The PDK used here is IHP SG13G2 with a modified .lib file: the timing, capacitance and power values were changed, while the .lef, .gds and wire RC files are unchanged. All results below are for the modified .lib, and differ from what the original PDK gives.

$ cat config.mk
export PLATFORM = ihp-sg13g2
export DESIGN_NAME = spi_flash_selftest_flat
export DESIGN_NICKNAME = d
export VERILOG_FILES = /design/src/rtl/spi_flash_selftest_if.sv /design/src/rtl/spi_flash_selftest.sv /design/src/flat_wrapper.sv
export SDC_FILE = /design/constraint.sdc
export NUM_CORES = 1
export LEC_CHECK = 0
export CORE_ASPECT_RATIO = 0.7
export CORE_MARGIN = 18
export CORE_UTILIZATION = 55
export DETAILED_ROUTE_END_ITERATION = 7
export DONT_BUFFER_PORTS = 1
export GPL_TIMING_DRIVEN = 0
export LIB_FILES = /design/modified/sg13g2_stdcell_typ_1p20V_25C.lib
export PLACE_DENSITY = 0.82
export SKIP_CTS_REPAIR_TIMING = 1
export SLEW_MARGIN = 40
export SYNTH_ARGS = -nofsm -noshare
export SYNTH_HDL_FRONTEND = slang
export SYNTH_SLANG_ARGS = --single-unit
$ cat constraint.sdc
create_clock -name clk -period 2 [get_ports clk]
set_input_delay 0.2 -clock clk [delete_from_list [all_inputs] [get_ports clk]]
set_output_delay 0.2 -clock clk [all_outputs]
set_load 0.05 [all_outputs]
$ cat src/rtl/spi_flash_selftest_if.sv
// Sequencer <-> SPI flash collection port bundle.
// Master side is the self-test sequencer, slave side the collection.
interface spi_flash_selftest_if #(
  parameter int ADDR_W = 24,
  parameter int CNT_W  = 16
);
  logic              read;
  logic              write;
  logic [ADDR_W-1:0] address;
  logic [31:0]       numByte_write;
  logic [CNT_W-1:0]  numByte_read;
  logic              flash_busy;
  logic              direct_fifo;
  logic [7:0]        direct_buf_in;
  logic              direct_wr_en_buf;
  logic [7:0]        direct_buf_out;
  logic              direct_rd_en_buf;

  modport master (
    output read, write, address,
    output numByte_write, numByte_read,
    output direct_fifo, direct_buf_in,
    output direct_wr_en_buf, direct_rd_en_buf,
    input  flash_busy, direct_buf_out
  );

  modport slave (
    input  read, write, address,
    input  numByte_write, numByte_read,
    input  direct_fifo, direct_buf_in,
    input  direct_wr_en_buf, direct_rd_en_buf,
    output flash_busy, direct_buf_out
  );
endinterface

$ cat src/rtl/spi_flash_selftest.sv
// SPI flash self-test: per page fill FIFO, write, read back,
// drain and compare against the regenerated pattern.
module spi_flash_selftest #(
  parameter int FIFO_DEPTH  = 2000,
  parameter int ADDR_W      = 24,
  parameter int CNT_W       = 16,
  parameter int PAGE_STRIDE = 256,
  parameter int TIMEOUT     = 1000000
) (
  input  logic              clk,
  input  logic              rst,
  spi_flash_selftest_if.master fl,
  input  logic              start,
  input  logic [1:0]        pattern_mode,
  input  logic [7:0]        seed,
  input  logic [ADDR_W-1:0] base_addr,
  input  logic [CNT_W-1:0]  num_bytes,
  input  logic [7:0]        num_pages,
  output logic              busy,
  output logic              done,
  output logic              pass,
  output logic              timeout_err,
  output logic [CNT_W-1:0]  err_count,
  output logic [ADDR_W-1:0] first_err_addr
);

  typedef enum logic [3:0] {
    IDLE, FILL, WR_REQ, WR_WAIT_HI, WR_WAIT_LO,
    RD_REQ, RD_WAIT_HI, RD_WAIT_LO, DRAIN, NEXT, DONE
  } state_t;

  state_t            state_q, state_n;
  logic              start_q;
  logic [1:0]        mode_q;
  logic [7:0]        seed_q;
  logic [CNT_W-1:0]  nbytes_q;
  logic [7:0]        npages_q;
  logic [7:0]        page_q;
  logic [ADDR_W-1:0] addr_q;
  logic [CNT_W-1:0]  cnt_q;
  logic [7:0]        lfsr_q;
  logic [31:0]       tcnt_q;
  logic              cmp_v;
  logic [7:0]        cmp_exp;
  logic [ADDR_W-1:0] cmp_addr;

  logic              start_edge, last, tmo;
  logic [7:0]        lfsr_init, lfsr_cur, lfsr_step, pat;
  logic [CNT_W-1:0]  nbytes_clamp;
  logic              fill_en, drain_en, load_run, page_adv;
  logic              tmo_hit, wait_st, wr_c, rd_c;

  assign start_edge = start & ~start_q;
  assign last       = (cnt_q == nbytes_q - 1'b1);
  assign tmo        = (tcnt_q >= 32'(TIMEOUT));

  always_comb begin
    nbytes_clamp = num_bytes;
    if (num_bytes == '0)
      nbytes_clamp = 1;
    else if (num_bytes > CNT_W'(FIFO_DEPTH))
      nbytes_clamp = CNT_W'(FIFO_DEPTH);
  end

  // Index 0 reseeds the LFSR, so FILL and DRAIN replay the same bytes.
  always_comb begin
    lfsr_init = seed_q ^ page_q;
    if (lfsr_init == 8'h00)
      lfsr_init = 8'h01;
    lfsr_cur  = (cnt_q == '0) ? lfsr_init : lfsr_q;
    lfsr_step = {lfsr_cur[6:0],
                 lfsr_cur[7] ^ lfsr_cur[5] ^ lfsr_cur[4] ^ lfsr_cur[3]};
  end

  always_comb begin
    pat = seed_q;
    unique case (mode_q)
      2'd0: pat = seed_q + cnt_q[7:0];
      2'd1: pat = seed_q;
      2'd2: pat = lfsr_cur;
      2'd3: pat = addr_q[7:0] + cnt_q[7:0];
    endcase
  end

  always_comb begin
    state_n  = state_q;
    fill_en  = 1'b0;
    drain_en = 1'b0;
    load_run = 1'b0;
    page_adv = 1'b0;
    tmo_hit  = 1'b0;
    wait_st  = 1'b0;
    wr_c     = 1'b0;
    rd_c     = 1'b0;
    unique case (state_q)
      IDLE, DONE: begin
        if (start_edge) begin
          load_run = 1'b1;
          state_n  = FILL;
        end
      end
      FILL: begin
        fill_en = 1'b1;
        if (last) state_n = WR_REQ;
      end
      WR_REQ: begin
        wr_c    = 1'b1;
        state_n = fl.flash_busy ? WR_WAIT_LO : WR_WAIT_HI;
      end
      WR_WAIT_HI: begin
        wait_st = 1'b1;
        if (fl.flash_busy) state_n = WR_WAIT_LO;
        else if (tmo) begin
          tmo_hit = 1'b1;
          state_n = DONE;
        end
      end
      WR_WAIT_LO: begin
        wait_st = 1'b1;
        if (!fl.flash_busy) state_n = RD_REQ;
        else if (tmo) begin
          tmo_hit = 1'b1;
          state_n = DONE;
        end
      end
      RD_REQ: begin
        rd_c    = 1'b1;
        state_n = fl.flash_busy ? RD_WAIT_LO : RD_WAIT_HI;
      end
      RD_WAIT_HI: begin
        wait_st = 1'b1;
        if (fl.flash_busy) state_n = RD_WAIT_LO;
        else if (tmo) begin
          tmo_hit = 1'b1;
          state_n = DONE;
        end
      end
      RD_WAIT_LO: begin
        wait_st = 1'b1;
        if (!fl.flash_busy) state_n = DRAIN;
        else if (tmo) begin
          tmo_hit = 1'b1;
          state_n = DONE;
        end
      end
      DRAIN: begin
        drain_en = 1'b1;
        if (last) state_n = NEXT;
      end
      NEXT: begin
        if (page_q + 8'd1 == npages_q) state_n = DONE;
        else begin
          page_adv = 1'b1;
          state_n  = FILL;
        end
      end
      default: state_n = IDLE;
    endcase
  end

  always_ff @(posedge clk) begin
    if (rst) begin
      state_q        <= IDLE;
      start_q        <= 1'b0;
      mode_q         <= '0;
      seed_q         <= '0;
      nbytes_q       <= '0;
      npages_q       <= '0;
      page_q         <= '0;
      addr_q         <= '0;
      cnt_q          <= '0;
      lfsr_q         <= '0;
      tcnt_q         <= '0;
      cmp_v          <= 1'b0;
      cmp_exp        <= '0;
      cmp_addr       <= '0;
      err_count      <= '0;
      first_err_addr <= '0;
      timeout_err    <= 1'b0;
    end else begin
      state_q  <= state_n;
      start_q  <= start;
      tcnt_q   <= (wait_st && state_n == state_q) ? tcnt_q + 1 : '0;
      cmp_v    <= drain_en;
      cmp_exp  <= pat;
      cmp_addr <= addr_q + ADDR_W'(cnt_q);
      if (fill_en || drain_en) begin
        cnt_q  <= last ? '0 : cnt_q + 1'b1;
        lfsr_q <= lfsr_step;
      end
      if (page_adv) begin
        page_q <= page_q + 8'd1;
        addr_q <= addr_q + ADDR_W'(PAGE_STRIDE);
      end
      if (tmo_hit)
        timeout_err <= 1'b1;
      // Read data lands one cycle after its strobe.
      if (cmp_v && fl.direct_buf_out != cmp_exp) begin
        if (err_count != '1)
          err_count <= err_count + 1'b1;
        if (err_count == '0)
          first_err_addr <= cmp_addr;
      end
      if (load_run) begin
        mode_q         <= pattern_mode;
        seed_q         <= seed;
        nbytes_q       <= nbytes_clamp;
        npages_q       <= (num_pages == 8'd0) ? 8'd1 : num_pages;
        addr_q         <= base_addr;
        page_q         <= '0;
        cnt_q          <= '0;
        cmp_v          <= 1'b0;
        err_count      <= '0;
        first_err_addr <= '0;
        timeout_err    <= 1'b0;
      end
    end
  end

  assign fl.write            = wr_c;
  assign fl.read             = rd_c;
  assign fl.address          = addr_q;
  assign fl.numByte_write    = 32'(nbytes_q);
  assign fl.numByte_read     = nbytes_q;
  assign fl.direct_fifo      = fill_en | drain_en;
  assign fl.direct_buf_in    = fill_en ? pat : 8'h00;
  assign fl.direct_wr_en_buf = fill_en;
  assign fl.direct_rd_en_buf = drain_en;

  assign busy = (state_q != IDLE) && (state_q != DONE);
  assign done = (state_q == DONE);
  assign pass = done && (err_count == '0) && !timeout_err;

endmodule
$ cat src/flat_wrapper.sv
// flat-port wrapper written by rule: the top's interface ports become plain ports
module spi_flash_selftest_flat 
#(
  parameter int FIFO_DEPTH  = 2000,
  parameter int ADDR_W      = 24,
  parameter int CNT_W       = 16,
  parameter int PAGE_STRIDE = 256,
  parameter int TIMEOUT     = 1000000
)
  (clk, rst, start, pattern_mode, seed, base_addr, num_bytes, num_pages, busy, done, pass, timeout_err, err_count, first_err_addr, fl_read, fl_write, fl_address, fl_numByte_write, fl_numByte_read, fl_direct_fifo, fl_direct_buf_in, fl_direct_wr_en_buf, fl_direct_rd_en_buf, fl_flash_busy, fl_direct_buf_out);
  spi_flash_selftest_if #(.ADDR_W(ADDR_W), .CNT_W(CNT_W)) fl_i ();
  input  logic clk;
  input  logic rst;
  input  logic start;
  input  logic [1:0] pattern_mode;
  input  logic [7:0] seed;
  input  logic [ADDR_W-1:0] base_addr;
  input  logic [CNT_W-1:0] num_bytes;
  input  logic [7:0] num_pages;
  output logic busy;
  output logic done;
  output logic pass;
  output logic timeout_err;
  output logic [CNT_W-1:0] err_count;
  output logic [ADDR_W-1:0] first_err_addr;
  output wire logic [$bits(fl_i.read)-1:0] fl_read;
  output wire logic [$bits(fl_i.write)-1:0] fl_write;
  output wire logic [$bits(fl_i.address)-1:0] fl_address;
  output wire logic [$bits(fl_i.numByte_write)-1:0] fl_numByte_write;
  output wire logic [$bits(fl_i.numByte_read)-1:0] fl_numByte_read;
  output wire logic [$bits(fl_i.direct_fifo)-1:0] fl_direct_fifo;
  output wire logic [$bits(fl_i.direct_buf_in)-1:0] fl_direct_buf_in;
  output wire logic [$bits(fl_i.direct_wr_en_buf)-1:0] fl_direct_wr_en_buf;
  output wire logic [$bits(fl_i.direct_rd_en_buf)-1:0] fl_direct_rd_en_buf;
  input wire logic [$bits(fl_i.flash_busy)-1:0] fl_flash_busy;
  input wire logic [$bits(fl_i.direct_buf_out)-1:0] fl_direct_buf_out;
  assign fl_read = fl_i.read;
  assign fl_write = fl_i.write;
  assign fl_address = fl_i.address;
  assign fl_numByte_write = fl_i.numByte_write;
  assign fl_numByte_read = fl_i.numByte_read;
  assign fl_direct_fifo = fl_i.direct_fifo;
  assign fl_direct_buf_in = fl_i.direct_buf_in;
  assign fl_direct_wr_en_buf = fl_i.direct_wr_en_buf;
  assign fl_direct_rd_en_buf = fl_i.direct_rd_en_buf;
  assign fl_i.flash_busy = fl_flash_busy;
  assign fl_i.direct_buf_out = fl_direct_buf_out;
  spi_flash_selftest #(.FIFO_DEPTH(FIFO_DEPTH), .ADDR_W(ADDR_W), .CNT_W(CNT_W), .PAGE_STRIDE(PAGE_STRIDE), .TIMEOUT(TIMEOUT)) u_core (.clk(clk), .rst(rst), .fl(fl_i), .start(start), .pattern_mode(pattern_mode), .seed(seed), .base_addr(base_addr), .num_bytes(num_bytes), .num_pages(num_pages), .busy(busy), .done(done), .pass(pass), .timeout_err(timeout_err), .err_count(err_count), .first_err_addr(first_err_addr));
endmodule
$ cat ihp-sg13g2_excerpts/config.mk
# From ihp-sg13g2/config.mk (excerpt)
# The design's config.mk overrides what is set with ?=.
export DONT_USE_CELLS += \
sg13g2_lgcp_1 \
sg13g2_sighold \
sg13g2_slgcp_1 \
sg13g2_dfrbp_2
export IO_PLACER_V ?= Metal2
export IO_PLACER_H ?= Metal3
export MIN_ROUTING_LAYER    ?= Metal2
export MAX_ROUTING_LAYER    ?= Metal5
$ cat ihp-sg13g2_excerpts/tech.lef
# From ihp-sg13g2/lef/sg13g2_tech.lef (excerpt)
LAYER Metal1
  TYPE ROUTING ;
  DIRECTION HORIZONTAL ;
  PITCH 0.42 ;
  WIDTH 0.16 ;
END Metal1
LAYER Metal2
  TYPE ROUTING ;
  DIRECTION VERTICAL ;
  PITCH 0.48 ;
  WIDTH 0.20 ;
END Metal2
LAYER Metal3
  TYPE ROUTING ;
  DIRECTION HORIZONTAL ;
  PITCH 0.42 ;
  WIDTH 0.20 ;
END Metal3
LAYER Metal4
  TYPE ROUTING ;
  DIRECTION VERTICAL ;
  PITCH 0.48 ;
  WIDTH 0.20 ;
END Metal4
LAYER Metal5
  TYPE ROUTING ;
  DIRECTION HORIZONTAL ;
  PITCH 0.42 ;
  WIDTH 0.20 ;
END Metal5
# From ihp-sg13g2/lef/sg13g2_stdcell.lef (excerpt)
SITE CoreSite
  CLASS CORE ;
  SIZE 0.48 BY 3.78 ;
END CoreSite
$ cat ihp-sg13g2_excerpts/setRC.tcl
# From ihp-sg13g2/setRC.tcl (excerpt)
# Resistance in kohm and capacitance in pF, per um of wire. Final timing uses extracted values instead.
set_layer_rc -layer Metal2 -resistance 2.53519E-03 -capacitance 1.69121E-04
set_layer_rc -layer Metal3 -resistance 1.54329E-03 -capacitance 1.82832E-04
set_layer_rc -layer Metal4 -resistance 6.31424E-04 -capacitance 1.66454E-04
set_layer_rc -layer Metal5 -resistance 6.84051E-04 -capacitance 8.57431E-05
set_wire_rc -signal -resistance 2.07259E-03 -capacitance 1.73072E-04
set_wire_rc -clock -resistance 2.48603E-03 -capacitance 1.44812E-04
$ cat ihp-sg13g2_excerpts/modified/cells.lib
/* Modified .lib (not the original IHP SG13G2 values) */
/* Excerpt of the modified library that the flow read. It holds, for a selection of cell families,
   the type with the most total area after synthesis (run 1). It also covers part of the worst setup
   path after synthesis (run 1). Some of that path's arcs have their delay table, with only the
   index points near the path's slews and loads. Of an arc's conditions, only those that set its
   delay on the path are kept. The other tables are samples, cut to their first index points. Other
   cells, attributes and tables are omitted. */
/* /design/modified/sg13g2_stdcell_typ_1p20V_25C.lib (modified) */
library (sg13g2_stdcell_typ_1p20V_25C) {
  delay_model : table_lookup;
  capacitive_load_unit (1,pf);
  leakage_power_unit : "1pW";
  time_unit : "1ns";
  voltage_unit : "1V";
  nom_voltage : 1.2;
  power_lut_template (POWER_7x7ds1) {
    variable_1 : input_transition_time;
    variable_2 : total_output_net_capacitance;
  }
  lu_table_template (TIMING_DELAY_7x7ds1) {
    variable_1 : input_net_transition;
    variable_2 : total_output_net_capacitance;
  }
  power_lut_template (passive_POWER_7x1ds1) {
    variable_1 : input_transition_time;
  }
  cell (sg13g2_a21oi_1) {
    area : 9.072;
    cell_leakage_power : 67.5414;
    pin (Y) {
      direction : "output";
      function : "!((A1*A2)+B1)";
      timing () {
        related_pin : "A2";
        timing_sense : negative_unate;
        timing_type : combinational;
        cell_fall (TIMING_DELAY_7x7ds1) {
          index_1 ("0.0966, 0.174");
          index_2 ("0.001, 0.0234");
          values ( \
            "0.0522181, 0.12642", \
            "0.0658482, 0.149705" \
          );
        }
      }
    }
    pin (A1) {
      direction : "input";
      capacitance : 0.0030742;
      rise_capacitance : 0.00304564;
      fall_capacitance : 0.00310276;
    }
    pin (A2) {
      direction : "input";
      capacitance : 0.00311048;
      rise_capacitance : 0.00315774;
      fall_capacitance : 0.00306322;
    }
    pin (B1) {
      direction : "input";
      capacitance : 0.00293586;
      rise_capacitance : 0.00300778;
      fall_capacitance : 0.00286395;
    }
  }
  cell (sg13g2_and2_1) {
    area : 9.072;
    cell_leakage_power : 50.9157;
    pin (X) {
      direction : "output";
      function : "(A*B)";
      timing () {
        related_pin : "A";
        timing_sense : positive_unate;
        timing_type : combinational;
        cell_fall (TIMING_DELAY_7x7ds1) {
          index_1 ("0.0186, 0.0966");
          index_2 ("0.001, 0.0234");
          values ( \
            "0.0676566, 0.134758", \
            "0.107925, 0.176699" \
          );
        }
      }
    }
    pin (A) {
      direction : "input";
      capacitance : 0.0019832;
      rise_capacitance : 0.00198461;
      fall_capacitance : 0.00198178;
    }
    pin (B) {
      direction : "input";
      capacitance : 0.00197817;
      rise_capacitance : 0.00201981;
      fall_capacitance : 0.00193654;
    }
  }
  cell (sg13g2_buf_1) {
    area : 7.2576;
    cell_leakage_power : 67.2934;
    pin (X) {
      direction : "output";
      function : "A";
    }
    pin (A) {
      direction : "input";
      capacitance : 0.00221812;
      rise_capacitance : 0.00224688;
      fall_capacitance : 0.00218937;
    }
  }
  cell (sg13g2_buf_8) {
    area : 23.5872;
    pin (X) {
      direction : "output";
      function : "A";
      timing () {
        related_pin : "A";
        timing_sense : positive_unate;
        timing_type : combinational;
        cell_rise (TIMING_DELAY_7x7ds1) {
          index_1 ("0.0966, 0.174, 0.3294, 0.6408");
          index_2 ("0.001, 0.1872");
          values ( \
            "0.0758796, 0.135833", \
            "0.0958036, 0.157347", \
            "0.124614, 0.189772", \
            "0.164336, 0.237235" \
          );
        }
      }
    }
    pin (A) {
      direction : "input";
      capacitance : 0.00839446;
      rise_capacitance : 0.00853467;
      fall_capacitance : 0.00825427;
    }
  }
  cell (sg13g2_dfrbpq_1) {
    area : 48.9888;
    cell_leakage_power : 188.891;
    pin (Q) {
      direction : "output";
      function : "IQ";
      timing () {
        related_pin : "CLK";
        timing_sense : non_unate;
        timing_type : rising_edge;
        cell_rise (TIMING_DELAY_7x7ds1) {
          index_1 ("0.0186, 0.0966");
          index_2 ("0.0234, 0.039, 0.0648");
          values ( \
            "0.192754, 0.230439, 0.292966", \
            "0.225941, 0.263727, 0.325942" \
          );
        }
      }
    }
    pin (CLK) {
      direction : "input";
      capacitance : 0.00290816;
      rise_capacitance : 0.00311782;
      fall_capacitance : 0.00266357;
      internal_power () {
        rise_power (passive_POWER_7x1ds1) {
          index_1 ("0.0186, 0.0966");
          values ( \
            "0.00773276, 0.00746235" \
          );
        }
      }
    }
    pin (D) {
      direction : "input";
      capacitance : 0.0014906;
      rise_capacitance : 0.00148001;
      fall_capacitance : 0.00150121;
    }
    pin (RESET_B) {
      direction : "input";
      capacitance : 0.00534099;
      rise_capacitance : 0.00535142;
      fall_capacitance : 0.0053323;
    }
    ff (IQ,IQN) {
      clear : "RESET_B'";
      clocked_on : "CLK";
      next_state : "D";
    }
  }
  cell (sg13g2_inv_1) {
    area : 5.4432;
    cell_leakage_power : 24.5712;
    pin (Y) {
      direction : "output";
      function : "!(A)";
      timing () {
        related_pin : "A";
        timing_sense : negative_unate;
        timing_type : combinational;
        cell_rise (TIMING_DELAY_7x7ds1) {
          index_1 ("0.0186, 0.0966, 0.174");
          index_2 ("0.001, 0.0234, 0.039");
          values ( \
            "0.0261172, 0.107819, 0.162734", \
            "0.0505884, 0.161771, 0.218874", \
            "0.0628133, 0.204508, 0.268271" \
          );
        }
      }
    }
    pin (A) {
      direction : "input";
      capacitance : 0.00235131;
      rise_capacitance : 0.00239374;
      fall_capacitance : 0.00230888;
    }
  }
  cell (sg13g2_mux2_1) {
    area : 18.144;
    cell_leakage_power : 147.803;
    pin (X) {
      direction : "output";
      function : "(!S*A0)+(S*A1)";
      timing () {
        related_pin : "A0";
        timing_sense : positive_unate;
        timing_type : combinational;
        cell_rise (TIMING_DELAY_7x7ds1) {
          index_1 ("0.0186, 0.0966");
          index_2 ("0.001, 0.0234");
          values ( \
            "0.0645429, 0.122237", \
            "0.0935559, 0.151521" \
          );
        }
      }
    }
    pin (A0) {
      direction : "input";
      capacitance : 0.00239127;
      rise_capacitance : 0.00242779;
      fall_capacitance : 0.00235475;
    }
    pin (A1) {
      direction : "input";
      capacitance : 0.00248076;
      rise_capacitance : 0.00251713;
      fall_capacitance : 0.0024444;
    }
    pin (S) {
      direction : "input";
      capacitance : 0.00434327;
      rise_capacitance : 0.00438307;
      fall_capacitance : 0.00430347;
    }
  }
  cell (sg13g2_nand2_1) {
    area : 7.2576;
    cell_leakage_power : 53.6221;
    pin (Y) {
      direction : "output";
      function : "!(A*B)";
      internal_power () {
        related_pin : "B";
        rise_power (POWER_7x7ds1) {
          index_1 ("0.0186, 0.0966, 0.174");
          index_2 ("0.001, 0.0234");
          values ( \
            "0.00172634, 0.00185691", \
            "0.00159133, 0.00173643", \
            "0.00169429, 0.00168186" \
          );
        }
      }
    }
    pin (A) {
      direction : "input";
      capacitance : 0.00245304;
      rise_capacitance : 0.00248849;
      fall_capacitance : 0.00241759;
    }
    pin (B) {
      direction : "input";
      capacitance : 0.0025314;
      rise_capacitance : 0.00263163;
      fall_capacitance : 0.00243117;
    }
  }
  cell (sg13g2_nand2b_1) {
    area : 9.072;
    pin (Y) {
      direction : "output";
      function : "!(!A_N*B)";
      timing () {
        related_pin : "B";
        timing_sense : negative_unate;
        timing_type : combinational;
        cell_rise (TIMING_DELAY_7x7ds1) {
          index_1 ("0.0186, 0.0966");
          index_2 ("0.001, 0.0234");
          values ( \
            "0.031388, 0.108585", \
            "0.062807, 0.160594" \
          );
        }
      }
    }
    pin (A_N) {
      direction : "input";
      capacitance : 0.00190585;
      rise_capacitance : 0.00193129;
      fall_capacitance : 0.00188042;
    }
    pin (B) {
      direction : "input";
      capacitance : 0.00257156;
      rise_capacitance : 0.00267215;
      fall_capacitance : 0.00247098;
    }
  }
  cell (sg13g2_nor2_1) {
    area : 7.2576;
    cell_leakage_power : 40.6325;
    pin (Y) {
      direction : "output";
      function : "!(A+B)";
    }
    pin (A) {
      direction : "input";
      capacitance : 0.00261498;
      rise_capacitance : 0.00259047;
      fall_capacitance : 0.00263949;
    }
    pin (B) {
      direction : "input";
      capacitance : 0.00251039;
      rise_capacitance : 0.00257378;
      fall_capacitance : 0.00244699;
    }
  }
  cell (sg13g2_nor4_1) {
    area : 10.8864;
    pin (Y) {
      direction : "output";
      function : "!(A+B+C+D)";
      timing () {
        related_pin : "B";
        timing_sense : negative_unate;
        timing_type : combinational;
        cell_rise (TIMING_DELAY_7x7ds1) {
          index_1 ("0.0186, 0.0966");
          index_2 ("0.0234, 0.039, 0.0648");
          values ( \
            "0.313587, 0.465678, 0.717026", \
            "0.335409, 0.487997, 0.739728" \
          );
        }
      }
    }
    pin (A) {
      direction : "input";
      capacitance : 0.0025686;
      rise_capacitance : 0.00253906;
      fall_capacitance : 0.00259814;
    }
    pin (B) {
      direction : "input";
      capacitance : 0.00258258;
      rise_capacitance : 0.00257473;
      fall_capacitance : 0.00259042;
    }
    pin (C) {
      direction : "input";
      capacitance : 0.0025562;
      rise_capacitance : 0.00256811;
      fall_capacitance : 0.00254429;
    }
    pin (D) {
      direction : "input";
      capacitance : 0.00243603;
      rise_capacitance : 0.00251504;
      fall_capacitance : 0.00235703;
    }
  }
  cell (sg13g2_o21ai_1) {
    area : 9.072;
    cell_leakage_power : 54.4552;
    pin (Y) {
      direction : "output";
      function : "!((A1+A2)*B1)";
      timing () {
        related_pin : "B1";
        timing_sense : negative_unate;
        timing_type : combinational;
        when : "(!A1 * A2)";
        cell_rise (TIMING_DELAY_7x7ds1) {
          index_1 ("0.0186, 0.0966");
          index_2 ("0.001, 0.0234");
          values ( \
            "0.0298809, 0.118404", \
            "0.0569909, 0.167872" \
          );
        }
      }
    }
    pin (A1) {
      direction : "input";
      capacitance : 0.00330412;
      rise_capacitance : 0.0033949;
      fall_capacitance : 0.00321334;
    }
    pin (A2) {
      direction : "input";
      capacitance : 0.00327379;
      rise_capacitance : 0.00345699;
      fall_capacitance : 0.00309059;
    }
    pin (B1) {
      direction : "input";
      capacitance : 0.00314544;
      rise_capacitance : 0.00323363;
      fall_capacitance : 0.00305725;
    }
  }
  cell (sg13g2_or2_1) {
    area : 9.072;
    cell_leakage_power : 62.0433;
    pin (X) {
      direction : "output";
      function : "(A+B)";
    }
    pin (A) {
      direction : "input";
      capacitance : 0.00261688;
      rise_capacitance : 0.00260686;
      fall_capacitance : 0.00262688;
    }
    pin (B) {
      direction : "input";
      capacitance : 0.00243495;
      rise_capacitance : 0.0024899;
      fall_capacitance : 0.00237999;
    }
  }
  cell (sg13g2_or3_1) {
    area : 12.7008;
    pin (X) {
      direction : "output";
      function : "(A+B+C)";
      timing () {
        related_pin : "B";
        timing_sense : positive_unate;
        timing_type : combinational;
        cell_fall (TIMING_DELAY_7x7ds1) {
          index_1 ("0.0186, 0.0966");
          index_2 ("0.001, 0.0234");
          values ( \
            "0.0986424, 0.156382", \
            "0.120329, 0.178276" \
          );
        }
      }
    }
    pin (A) {
      direction : "input";
      capacitance : 0.00274988;
      rise_capacitance : 0.0027611;
      fall_capacitance : 0.00273868;
    }
    pin (B) {
      direction : "input";
      capacitance : 0.00267929;
      rise_capacitance : 0.00271824;
      fall_capacitance : 0.00264033;
    }
    pin (C) {
      direction : "input";
      capacitance : 0.00254726;
      rise_capacitance : 0.00264935;
      fall_capacitance : 0.00244519;
    }
  }
  cell (sg13g2_tiehi) {
    area : 7.2576;
    cell_leakage_power : 24.9684;
    pin (L_HI) {
      direction : "output";
      function : "1";
    }
  }
  cell (sg13g2_xnor2_1) {
    area : 14.5152;
    cell_leakage_power : 68.1684;
    pin (Y) {
      direction : "output";
      function : "!(A^B)";
      timing () {
        related_pin : "A";
        timing_sense : non_unate;
        timing_type : combinational;
        cell_rise (TIMING_DELAY_7x7ds1) {
          index_1 ("0.0186, 0.0966");
          index_2 ("0.001, 0.0234, 0.039");
          values ( \
            "0.0489565, 0.167773, 0.248712", \
            "0.073744, 0.196725, 0.277991" \
          );
        }
      }
      internal_power () {
        related_pin : "B";
        rise_power (POWER_7x7ds1) {
          index_1 ("0.0186, 0.0966");
          index_2 ("0.001, 0.0234, 0.039");
          values ( \
            "0.00620463, 0.00617885, 0.00603808", \
            "0.00594163, 0.00606459, 0.00603471" \
          );
        }
      }
    }
    pin (A) {
      direction : "input";
      capacitance : 0.00579044;
      rise_capacitance : 0.00582463;
      fall_capacitance : 0.00575626;
    }
    pin (B) {
      direction : "input";
      capacitance : 0.00524096;
      rise_capacitance : 0.0052629;
      fall_capacitance : 0.00521902;
    }
  }
}
The following results are with the modified .lib, not the original.
Yosys cells after proc, flatten, opt, wreduce, memory -nomap -nowiden
Index checks and enable logic that the tools add are counted.

Flip-flop bits (word level): 201. Bits of input ports: 70. Output and inout bits: 129. Word-level logic and storage cells: 114.

$add $sub $neg: 9. Order comparisons: 2. Equality and inequality tests: 19. Mux-type cells: 35. Bitwise logic cells: 8. Reductions and logical operators: 24.

Operators with widths (number): $logic_not A16 Y1 (3); $mux W16 (3); $mux W24 (2); $pmux W4 S10 (1); $mux W4 (9); $add A16 B1 Y16 const B (2); $add A32 B1 Y32 const B (1); $ge A32 B20 Y1 const B (1); $mux W8 (4); $pmux W8 S4 (1); $add A24 B16 Y24 (1); $add A24 B9 Y24 const B (1); $add A8 B8 Y8 (2); $eq A16 B16 Y1 (1); $eq A4 B3 Y1 const B (4); $gt A16 B11 Y1 const B (1); $logic_not A8 Y1 (2); $ne A16 B16 Y1 const B (1); $sub A16 B1 Y16 const B (1); $mux W1 (13); $eq A4 B4 Y1 const B (3); $reduce_or A2 Y1 (5); $add A8 B1 Y8 const B (1); $eq A4 B2 Y1 const B (2); 23 further kinds (32).

Logic depth before layout (Yosys ltp)
Gate-level depths: netlist (run 1).

Depth after elaboration: 8. Gate-level depth with buffers: 13. Gate-level depth less buffers: 9.

Worst setup path before layout (run 1)
Ideal clock, no wire load.

Path kind: register to output. From: register u_core.addr_q[1], in the netlist u_core.fl.address[1]. To: output port fl_direct_buf_in[4]. Data arrival time: 1.658 ns. Data required time: 1.800 ns. Path slack: 0.142 ns. Stages on the path, launching flop included: 12. Path buffers: 2. Path through: dfrbpq_1 > buf_8 > nand4_1 > o21ai_1 > a21oi_1 > or3_1 > and2_1 > buf_1 > nand2b_1 > a21o_1 > a221oi_1 > nor4_1.

Cells in the longest elaborated chain, start to end: 3.

RTL lines: start, declared (RTL line spi_flash_selftest.sv:39) `logic [ADDR_W-1:0] addr_q;`; start signal, assigned (RTL line spi_flash_selftest.sv:193) `addr_q <= addr_q + ADDR_W'(PAGE_STRIDE);`; start signal, assigned (RTL line spi_flash_selftest.sv:209) `addr_q <= base_addr;`; $add A8 B8 Y8 (RTL line spi_flash_selftest.sv:81) `2'd3: pat = addr_q[7:0] + cnt_q[7:0];`; $pmux W8 S4 (RTL line spi_flash_selftest.sv:77) `unique case (mode_q)`; $mux W8 (RTL line spi_flash_selftest.sv:226) `assign fl.direct_buf_in = fill_en ? pat : 8'h00;`; end, declared (RTL line flat_wrapper.sv:32) `output wire logic [$bits(fl_i.direct_buf_in)-1:0] fl_direct_buf_in;`.

No other way between the ends.

Worst setup path after layout (run 1)
From: register u_core.cnt_q[3]. To: output port fl_direct_buf_in[4].

Cells in the longest elaborated chain, start to end: 4. Elaborated cells on any way between the ends: 6. Classes of those cells: add/sub: 2; mux: 3; reduce/logical: 1.

RTL lines: start, declared (RTL line spi_flash_selftest.sv:40) `logic [CNT_W-1:0] cnt_q;`; start signal, assigned (RTL line spi_flash_selftest.sv:188) `cnt_q <= last ? '0 : cnt_q + 1'b1;`; parallel branches: the longest is 2 deep, another holds $add A8 B8 Y8; $pmux W8 S4 * (RTL line spi_flash_selftest.sv:77); $mux W8 * (RTL line spi_flash_selftest.sv:226).

Every way passes the cells marked *.

Use of the excerpt's cells after synthesis (run 1)
Instances and area: dfrbpq_1 (number 196, area of all instances 9601.8 um2); xnor2_1 (number 89, area of all instances 1291.9 um2); nand2_1 (number 163, area of all instances 1183.0 um2); buf_1 (number 152, area of all instances 1103.2 um2); nor2_1 (number 150, area of all instances 1088.6 um2); a21oi_1 (number 119, area of all instances 1079.6 um2); o21ai_1 (number 67, area of all instances 607.8 um2); mux2_1 (number 30, area of all instances 544.3 um2); nor4_1 (number 38, area of all instances 413.7 um2); and2_1 (number 41, area of all instances 372.0 um2); nand2b_1 (number 27, area of all instances 244.9 um2); inv_1 (number 41, area of all instances 223.2 um2); buf_8 (number 8, area of all instances 188.7 um2); or2_1 (number 14, area of all instances 127.0 um2); or3_1 (number 10, area of all instances 127.0 um2); tiehi (number 1, area of all instances 7.3 um2); other types (21) (number 283, area of all instances 3323.2 um2); all cells (number 1429, area of all instances 21527.1 um2).

Cell delays on the worst setup path before layout (run 1)
Ideal clock, no wire load.

Path kind: register to output. Launch clock arrival: 0.0000 ns.

Arc by arc: dfrbpq_1 (arc CLK->Q, edges rise->rise, slew at the input 0.0000 ns, load capacitance 0.0585 pF, arc delay 0.2699 ns); buf_8 (arc A->X, edges rise->rise, slew at the input 0.2122 ns, load capacitance 0.0182 pF, arc delay 0.1087 ns); nand4_1 (arc D->Y, edges rise->fall, slew at the input 0.0259 ns, load capacitance 0.0031 pF, arc delay 0.1221 ns); o21ai_1 (arc B1->Y, edges fall->rise, slew at the input 0.0939 ns, load capacitance 0.0061 pF, arc delay 0.0810 ns); a21oi_1 (arc A2->Y, edges rise->fall, slew at the input 0.1133 ns, load capacitance 0.0053 pF, arc delay 0.0697 ns); or3_1 (arc B->X, edges fall->fall, slew at the input 0.0470 ns, load capacitance 0.0064 pF, arc delay 0.1204 ns); and2_1 (arc A->X, edges fall->fall, slew at the input 0.0344 ns, load capacitance 0.0022 pF, arc delay 0.0794 ns); buf_1 (arc A->X, edges fall->fall, slew at the input 0.0233 ns, load capacitance 0.0107 pF, arc delay 0.0636 ns); nand2b_1 (arc B->Y, edges fall->rise, slew at the input 0.0346 ns, load capacitance 0.0061 pF, arc delay 0.0562 ns); a21o_1 (arc A2->X, edges rise->rise, slew at the input 0.0523 ns, load capacitance 0.0030 pF, arc delay 0.0758 ns); a221oi_1 (arc C1->Y, edges rise->fall, slew at the input 0.0223 ns, load capacitance 0.0052 pF, arc delay 0.0260 ns); nor4_1 (arc B->Y, edges fall->rise, slew at the input 0.0616 ns, load capacitance 0.0500 pF, arc delay 0.5852 ns).

Data arrival time: 1.6582 ns. Data required time: 1.8000 ns. Path slack: 0.1418 ns.

The following results are with the modified .lib, not the original.
==> results.toml, run 1 <==
[sta]
setup_viol = 6
finalHoldViolCount = 0
worst_pin_slew_ns = 0.6980
fin_ws_ns = -0.08860
drv_fanout = 1
fin_crit_ns = 2.089
slew_viol_final = 0
holdWs_ns = 0.005283
max_slew_margin = 0.7216
rsz0062_at_grt = "yes"
post-route-period-util = 1.044
finalClockSkew_ns = 0.01484
fmax_ghz = 0.4788

[global_routing]
grtUsageTotal = 0.1172
grt_antenna_before_repair = 0
grt_max_degree = 17
overflow = 0
grt_pass1_wl_mm = 73.79
grt_pass1_vias = 10380

[die]
rows = 43
taps = 0
ios = 199
die_w_um = 272.5
dieArea_mm2 = 0.05491
coreArea_mm2 = 0.03839
start_util = 0.5608
die_y_um = 201.5

[clock_tree]
clockBufferDepth = 3
cts-buffers-inserted = 49
cts_tree = "done"
cts_root_buf = "buf_8"
clkLatencyLatePin_ns = 0.30
cts_max_level = 5
cts.sinks = 196
path_clk_slew_ns = 0.03

[min_path]
hold_depth = 2
hold_start = "base_addr[3]"
hold_end = "u_core.fl.address[3]$_SDFFE_PP0P_"
holdCritPathClass = "in2reg"

[detailed_routing]
drc = 0
drt_pass1_iterations = 5
wirelength_mm = 52.81
avgRoutedWirePerCell_um = 28.30
drtIter0Drc = 851
vias = 11160
vias_per_cell = 5.981
ant_nets = 0

[pwr]
seqPwrFrac = 0.495
p_clk_frac = 0.369
powerDensity_mw_per_mm2 = 310.3
power.leakage_nw = 413.0
internal_power_mw = 6.056
power_switching_mw = 2.227
swShare = 0.2688
peakVddDrop_mv = 5.696
pwr-share-comb = 0.137
power_mw = 8.283

[setup_path]
crit_type = "reg2out"
crit_arrival_ns = 1.89
cp_max_fo = 8
r2r_slack_ns = 0.01
r2r-end = "u_core.tcnt_q[17]$_SDFF_PP0_"
cpMaxStageDelayCell = "nor4_2"
cpMostUsedCell = "nor4_2"
path_cells = "buf_1 -> buf_2 -> nor4_2 -> nand3_1 -> nor4_2 -> buf_2 -> buf_8 -> buf_16 -> mux2_1 -> o21ai_1 -> nor4_2"
rr_worst_depth = 18
required_ns = 1.80
max_stage_delay_ns = 0.39
rr_startpoint = "u_core.fl.numByte_read[1]$_SDFFE_PP0P_"
end_kind = "primary output"
start_kind = "flip-flop"

[placement]
gp_congestion = 0.5199
place_area_mm2 = 0.02372
dp_hpwl_mm = 40.01
port_buffers = 0

[logic_synthesis]
syn_avg_cell_area_um2 = 15.06
yosysWarnings = 1
synth.distinct_cells = 37
yosys.area_share.simple = 0.2443
seq_area_frac_synth = 0.4460
synthCells = 1429
synth_xor_area_frac = 0.09777
synth_comb_area_leader = "simple AND/OR/NAND/NOR gates"
synth-compound-area-share = 0.1047
netlist_area_mm2 = 0.02153
muxShareOfSynthArea = 0.02883
ys_ff_latch = 196
synth_flop_cell = "dfrbpq_1"

[layout]
final_common_cell = "buf_1"
final_cell_mix = "buf_1, tiehi, dfrbpq_1"
drive_gt1_frac = 0.1072
nets = 1934
syn2layout_area_growth_pct = 23.98
final_cell_area_mm2 = 0.02669
antennaDiodeCount = 0

[run]
cap_violations = 0

[run_status]
status = "finished, violations left"
violations = "fanout limit, setup timing"
-- power by group through the flow --
stage          logic [mW]  registers (mW)  clock network (mW)
2_1_floorplan       0.693            4.07                   0
3_3_place_gp        0.901            4.11                   0
3_5_place_dp        0.972            4.12                   0
4_1_cts             0.979            4.09                3.08
5_1_grt              1.24            4.11                3.24
6_report             1.13            4.10                3.05
-- metal layers --
| layer | vias up | routed length [um] | GRT usage |
|---|---|---|---|
| Metal1 | 5533 | - | - |
| Metal2 | 5033 | 26010 | 0.2799 |
| Metal3 | 583 | 22810 | 0.1915 |
| Metal4 | 12 | 3890 | 0.007427 |
| Metal5 | - | 107 | 0 |
-- worst max-delay path by stage --
| stage | start | slack [ns] | end | depth (start not counted) |
|---|---|---|---|---|
| after floorplan | u_core.fl.address[1]$_SDFFE_PP0P_ | 0.14 | fl_direct_buf_in[4] | 11 |
| after detailed placement | u_core.fl.numByte_read[1]$_SDFFE_PP0P_ | -0.58 | u_core.tcnt_q[18]$_SDFF_PP0_ | 14 |
| after global routing | u_core.cnt_q[0]$_SDFFE_PP0P_ | -0.16 | fl_direct_buf_in[4] | 12 |
| after global placement | u_core.cnt_q[13]$_SDFFE_PP0P_ | -0.29 | fl_direct_buf_in[4] | 9 |
| final | u_core.cnt_q[3]$_SDFFE_PP0P_ | -0.09 | fl_direct_buf_in[4] | 11 |
| after CTS | u_core.cnt_q[13]$_SDFFE_PP0P_ | -0.74 | fl_direct_buf_in[4] | 11 |
-- critical path, delay by kind of cell, from the launching register on --
kind                   cells  cell delay (ns)
buffers and inverters      5             0.43
muxes                      1             0.09
DFF                        1             0.17
AOI/OAI and AO/OA          1             0.13
and+or+nand+nor            4             0.79
-- Yosys cell counts (all sizes together), types with 12 or more instances --
library cell | n | share of area
nor3 | 50 | 0.021
or2 | 14 | 0.0059
dfrbpq | 196 | 0.45
mux2 | 30 | 0.025
o21ai | 67 | 0.028
a221oi | 12 | 0.0081
nor2 | 152 | 0.052
buf | 171 | 0.067
nand2b | 27 | 0.011
inv | 41 | 0.010
nor4 | 40 | 0.021
xor2 | 56 | 0.038
a22oi | 21 | 0.011
xnor2 | 89 | 0.060
nand2 | 164 | 0.055
nand3 | 39 | 0.016
nand4 | 24 | 0.012
a21o | 13 | 0.0077
a21oi | 119 | 0.050
and2 | 41 | 0.017
nor2b | 25 | 0.011
-- cell families after synthesis --
family,after synthesis
buffers and inverters,212
xor gates and xnor gates,145
AOI/OAI and AO/OA,232
muxes,32
other,2
DFF,196
and+or+nand+nor,610
-- registers in the layout (all words and copies together) (netlist names) --
| signal | flops |
|---|---|
| u_core.cmp_exp | 8 |
| u_core.mode_q | 2 |
| u_core.first_err_addr | 24 |
| u_core.page_q | 8 |
| u_core.seed_q | 8 |
| u_core.state_q | 4 |
| u_core.cmp_v | 1 |
| u_core.err_count | 16 |
| u_core.fl.address | 24 |
| u_core.start_q | 1 |
| u_core.lfsr_q | 8 |
| u_core.timeout_err | 1 |
| u_core.cnt_q | 16 |
| u_core.cmp_addr | 24 |
| u_core.npages_q | 8 |
| u_core.fl.numByte_read | 11 |
| u_core.tcnt_q | 32 |
-- final cells by class --
cell class / instances / area [um2]
Tie cell: 234 / 1698
Inverter: 41 / 230.4
Fill cell: 1747 / 11700
Clock buffer: 53 / 1540
Multi-Input combinational cell: 1019 / 10490
Sequential cell: 196 / 9647
Buffer: 161 / 1461
Timing Repair Buffer: 162 / 1622
-- stage by stage --
stage	utilization	setup WS [ns]	instances	setup TNS (ns)
after CTS	0.6581	-0.7387	1784	-29.26
after global placement	0.6047	-0.2897	1661	-7.608
after global routing	0.6953	-0.1623	1866	-2.007
after floorplan	-	0.1418	1661	0
final	0.6953	-0.08860	1866	-0.2885
after detailed placement	0.6179	-0.5829	1731	-25.99
No activity file was read; power rests on OpenSTA's default activity.
==> inputs of run 2 (changes only) <==
Settings changed: SETUP_SLACK_MARGIN from default to 0.02.
Clock period 2 ns to 2.7 ns, I/O delays scaled along.
The following results are with the modified .lib, not the original.
==> results.toml, run 2 (same netlist as run 1, synthesis figures left out) <==
[run_status]
status = "finished, violations left"
violations = "fanout limit"

[layout]
final_cell_area_mm2 = 0.02531
regArea_mm2 = 0.009602
stdcell_count = 1785
final_cell_mix = "buf_1, dfrbpq_1, tiehi"
antennaDiodeCount = 0
largest_register_ffs = 32
fillers = 1897
drive_gt1_frac = 0.04706
final_common_cell = "buf_1"
largest_register = "u_core.tcnt_q"
final_util = 0.6593
multi_input_area_mm2 = 0.01028
nets = 1853
syn2layout_area_growth_pct = 17.56

[placement]
dp_hpwl_mm = 40.01
gp_congestion = 0.5199
placedCellCount = 1731
post-place-ws_ns = 0.1171
place_area_mm2 = 0.02372
port_buffers = 0

[setup_path]
crit_type = "reg2out"
startpoint = "u_core.fl.address[3]$_SDFFE_PP0P_"
required_ns = 2.43
crit_arrival_ns = 2.26
path_cells = "buf_1 -> inv_1 -> o21ai_1 -> a22oi_1 -> and3_1 -> buf_1 -> nor2_1 -> xnor2_1 -> a21oi_1 -> nor3_1"
cpMostUsedCell = "buf_1"
cp_max_fo = 5
end_kind = "primary output"
max_stage_delay_ns = 0.51
cpMaxStageDelayCell = "nor3_1"
rr_startpoint = "u_core.fl.numByte_read[0]$_SDFFE_PP0P_"
crit_family = "simple AND/OR/NAND/NOR gates"
crit_buf_inv = 3
start_kind = "flip-flop"

[pwr]
p_clk_frac = 0.374
swShare = 0.2664
power_mw = 6.037
peakVddDrop_mv = 4.969
power_switching_mw = 1.608
internal_power_mw = 4.428
powerDensity_mw_per_mm2 = 238.5
seqPwrFrac = 0.502
power.leakage_nw = 428.3
pwr-share-comb = 0.124

[global_routing]
grt_pass1_vias = 10380
grt_pass1_wl_mm = 73.79
grt_max_degree = 17
grt_antenna_before_repair = 0
grtUsageTotal = 0.1172
overflow = 0

[clock_tree]
clkLatencyLatePin_ns = 0.30
path_clk_slew_ns = 0.03
cts.sinks = 196
cts-buffers-inserted = 49
cts_tree = "done"
clockBufferDepth = 3
cts_max_level = 5
cts_root_buf = "buf_8"

[sta]
fin_crit_ns = 2.526
finalClockSkew_ns = 0.01622
slew_viol_final = 0
holdWs_ns = 0.05609
fmax_ghz = 0.3960
worst_pin_slew_ns = 0.7928
finalHoldViolCount = 0
drv_fanout = 1
max_slew_margin = 0.6838
rsz0062_at_grt = "no"
tns_ns = 0
fin_ws_ns = 0.1744
post-route-period-util = 0.9354
setup_viol = 0

[detailed_routing]
avgRoutedWirePerCell_um = 27.64
drc = 0
drtIter0Drc = 745
vias_per_cell = 5.892
drt_pass1_iterations = 7
wl_metal4_mm = 2.739
wirelength_mm = 49.33
dr_wl_metal3_mm = 22.11
ant_nets = 0
wl_metal2_mm = 24.44
vias = 10520

[die]
dieArea_mm2 = 0.05491
die_y_um = 201.5
rows = 43
taps = 0
die_w_um = 272.5
start_util = 0.5608
coreArea_mm2 = 0.03839
ios = 199

[min_path]
holdCritPathClass = "in2reg"
hold_start = "start"

[run]
cap_violations = 0
## run 2: changes by cell type in the layout (fill, tap and decap cells not counted), moves of 9 or more
cell / delta
nor2_1: +12
buf_2: -27
dlygate4sd3_1: -22
buf_4: -13
nor2_2: -12
buf_1: -9
dfrbpq_2: -25
dfrbpq_1: +25
buf_8: -9
## run 2: area by class of cell
type	instances	area share
Multi-Input combinational cell	1019	0.4061
Sequential cell	196	0.3794
Tie cell	234	0.06710
Clock buffer	53	0.06086
Buffer	171	0.05728
Timing Repair Buffer	71	0.02043
Inverter	41	0.008818
## run 2: routing by layer
metal	up-vias	part of all wire	global-route usage
Metal1	5367	-	-
Metal2	4725	0.50	0.2799
Metal3	416	0.45	0.1915
Metal4	10	0.056	0.007427
Metal5	-	0.00085	0
## run 2: path summary, 6_finish.rpt
path,slack [ns],to,depth (start not counted)
setup / recovery,0.17,fl_direct_buf_in[5],10
hold / removal,0.06,u_core.start_q$_SDFF_PP0_,1
setup reg to reg,0.27,u_core.tcnt_q[12]$_SDFF_PP0_,15
hold reg to reg,0.24,u_core.first_err_addr[11]$_SDFFE_PP0P_,2
## run 2: power groups by stage
stage | Sequential (mW) | Combinational, mW | Clock (mW)
after floorplan | 3.01 | 0.513 | 0
after global placement | 3.05 | 0.668 | 0
after detailed placement | 3.05 | 0.720 | 0
after CTS | 3.03 | 0.725 | 2.28
after global routing | 3.04 | 0.826 | 2.40
final | 3.03 | 0.749 | 2.26
==> inputs of run 3 (changes only) <==
Clock period 2.7 ns to 3 ns, I/O delays scaled along.
The following results are with the modified .lib, not the original.
==> results.toml, run 3 (same netlist as run 1, synthesis figures left out) <==
[layout]
antennaDiodeCount = 0
final_util = 0.6583
largest_register_ffs = 32
largest_register = "u_core.tcnt_q"
fillers = 1901
final_cell_mix = "buf_1, dfrbpq_1, tiehi"
stdcell_count = 1784
final_common_cell = "buf_1"
syn2layout_area_growth_pct = 17.39
nets = 1852
drive_gt1_frac = 0.04428

[sta]
finalClockSkew_ns = 0.01709
drv_fanout = 1
fin_crit_ns = 2.683
post-route-period-util = 0.8942
holdWs_ns = 0.08651
finalHoldViolCount = 0
tns_ns = 0
rsz0062_at_grt = "no"
slew_viol_final = 0
fmax_ghz = 0.3728
setup_viol = 0
max_slew_margin = 0.6877
worst_pin_slew_ns = 0.7831

[detailed_routing]
wl_metal4_mm = 2.678
highest_layer = "Metal5"
avgRoutedWirePerCell_um = 27.58
drtIter0Drc = 740
dr_wl_metal3_mm = 22.08
ant_nets = 0
drc = 0
vias = 10520
wl_metal2_mm = 24.38
wirelength_mm = 49.20
vias_per_cell = 5.899
drt_pass1_iterations = 5

[pwr]
pwr-share-comb = 0.123
peakVddDrop_mv = 4.451
powerDensity_mw_per_mm2 = 214.7
power_switching_mw = 1.441
power_mw = 5.426
power.leakage_nw = 428.8
swShare = 0.2656
seqPwrFrac = 0.502
internal_power_mw = 3.984
p_clk_frac = 0.374

[placement]
port_buffers = 0
dp_hpwl_mm = 40.01
gp_congestion = 0.5199
placedCellCount = 1731

[clock_tree]
clockBufferDepth = 3
path_clk_slew_ns = 0.03
cts.sinks = 196
cts_max_level = 5
cts_root_buf = "buf_8"
cts-buffers-inserted = 49
cts_tree = "done"
clkLatencyLatePin_ns = 0.30

[min_path]
holdCritPathClass = "in2reg"
hold_start = "start"

[die]
die_y_um = 201.5
rows = 43
ios = 199
die_w_um = 272.5
coreArea_mm2 = 0.03839
dieArea_mm2 = 0.05491
taps = 0
start_util = 0.5608

[global_routing]
grt_max_degree = 17
grt_pass1_wl_mm = 73.79
grtUsageTotal = 0.1172
grt_antenna_before_repair = 0
overflow = 0
grt_pass1_vias = 10380

[setup_path]
startpoint = "u_core.cnt_q[6]$_SDFFE_PP0P_"
r2r_slack_ns = 0.39
end_kind = "primary output"
max_stage_delay_ns = 0.32
crit_arrival_ns = 2.38
rr_startpoint = "u_core.fl.numByte_read[0]$_SDFFE_PP0P_"
crit_buf_inv = 5
start_kind = "flip-flop"
cpMaxStageDelayCell = "nor4_1"
path_cells = "buf_1 -> buf_1 -> buf_1 -> nor4_1 -> nand3_1 -> nor4_1 -> buf_1 -> buf_1 -> mux2_1 -> a21o_1 -> nor4_1 -> mux2_1 -> nor2_1"
cp_max_fo = 8
required_ns = 2.70
cpMostUsedCell = "buf_1"
crit_type = "reg2out"
crit_family = "simple AND/OR/NAND/NOR gates"

[run]
cap_violations = 0

[run_status]
status = "finished, violations left"
violations = "fanout limit"
==> run 3: cell count changes in the layout (fill, tap and decap cells not counted), sizes merged <==
cell	delta
buf	-1
==> run 3: path summary, 6_finish.rpt <==
check,endpoint,cells past startpoint
worst max-delay path,fl_direct_buf_in[6],13
worst min-delay path,u_core.start_q$_SDFF_PP0_,1
worst max register to register,u_core.tcnt_q[12]$_SDFF_PP0_,14
worst min register to register,u_core.first_err_addr[11]$_SDFFE_PP0P_,2
==> run 3: layer usage <==
| metal | GRT usage | vias up |
|---|---|---|
| Metal1 | - | 5369 |
| Metal2 | 0.2799 | 4719 |
| Metal3 | 0.1915 | 427 |
| Metal4 | 0.007427 | 8 |
| Metal5 | 0 | - |
==> run 3: final cells by class <==
type | instances | area [um2] | area share
Buffer | 171 | 1450 | 0.05737
Sequential cell | 196 | 9602 | 0.3800
Multi-Input combinational cell | 1019 | 10250 | 0.4056
Inverter | 41 | 223.2 | 0.008831
Timing Repair Buffer | 70 | 508.0 | 0.02010
Clock buffer | 53 | 1540 | 0.06096
Tie cell | 234 | 1698 | 0.06720
==> run 3: metrics by stage <==
step	instance area (um2)	setup WS, ns
2_1_floorplan	23210	1.042
3_3_place_gp	23210	0.6103
3_5_place_dp	23720	0.4171
4_1_cts	25260	0.1613
5_1_grt	25270	0.1337
6_report	25270	0.3173
==> run 3: power by group through the flow <==
stage               Combinational, mW  Sequential, mW  Clock, mW
floorplan                       0.462            2.71          0
global placement                0.601            2.74          0
detailed placement              0.648            2.75          0
CTS                             0.653            2.73       2.06
global route                    0.740            2.74       2.16
finish                          0.669            2.73       2.03
==> run 3: worst reg2reg max path, stage delays in order, from the launching register on <==
cell and delay, ns:
dfrbpq_1 0.25, buf_1 0.14, nor4_2 0.24, nand3_1 0.30, mux2_1 0.17, a22oi_1 0.08
nor4_1 0.31, a21oi_1 0.09, nand3b_1 0.26, mux2_1 0.16, buf_4 0.07, buf_1 0.13
buf_4 0.11, buf_1 0.12, nor2_1 0.06
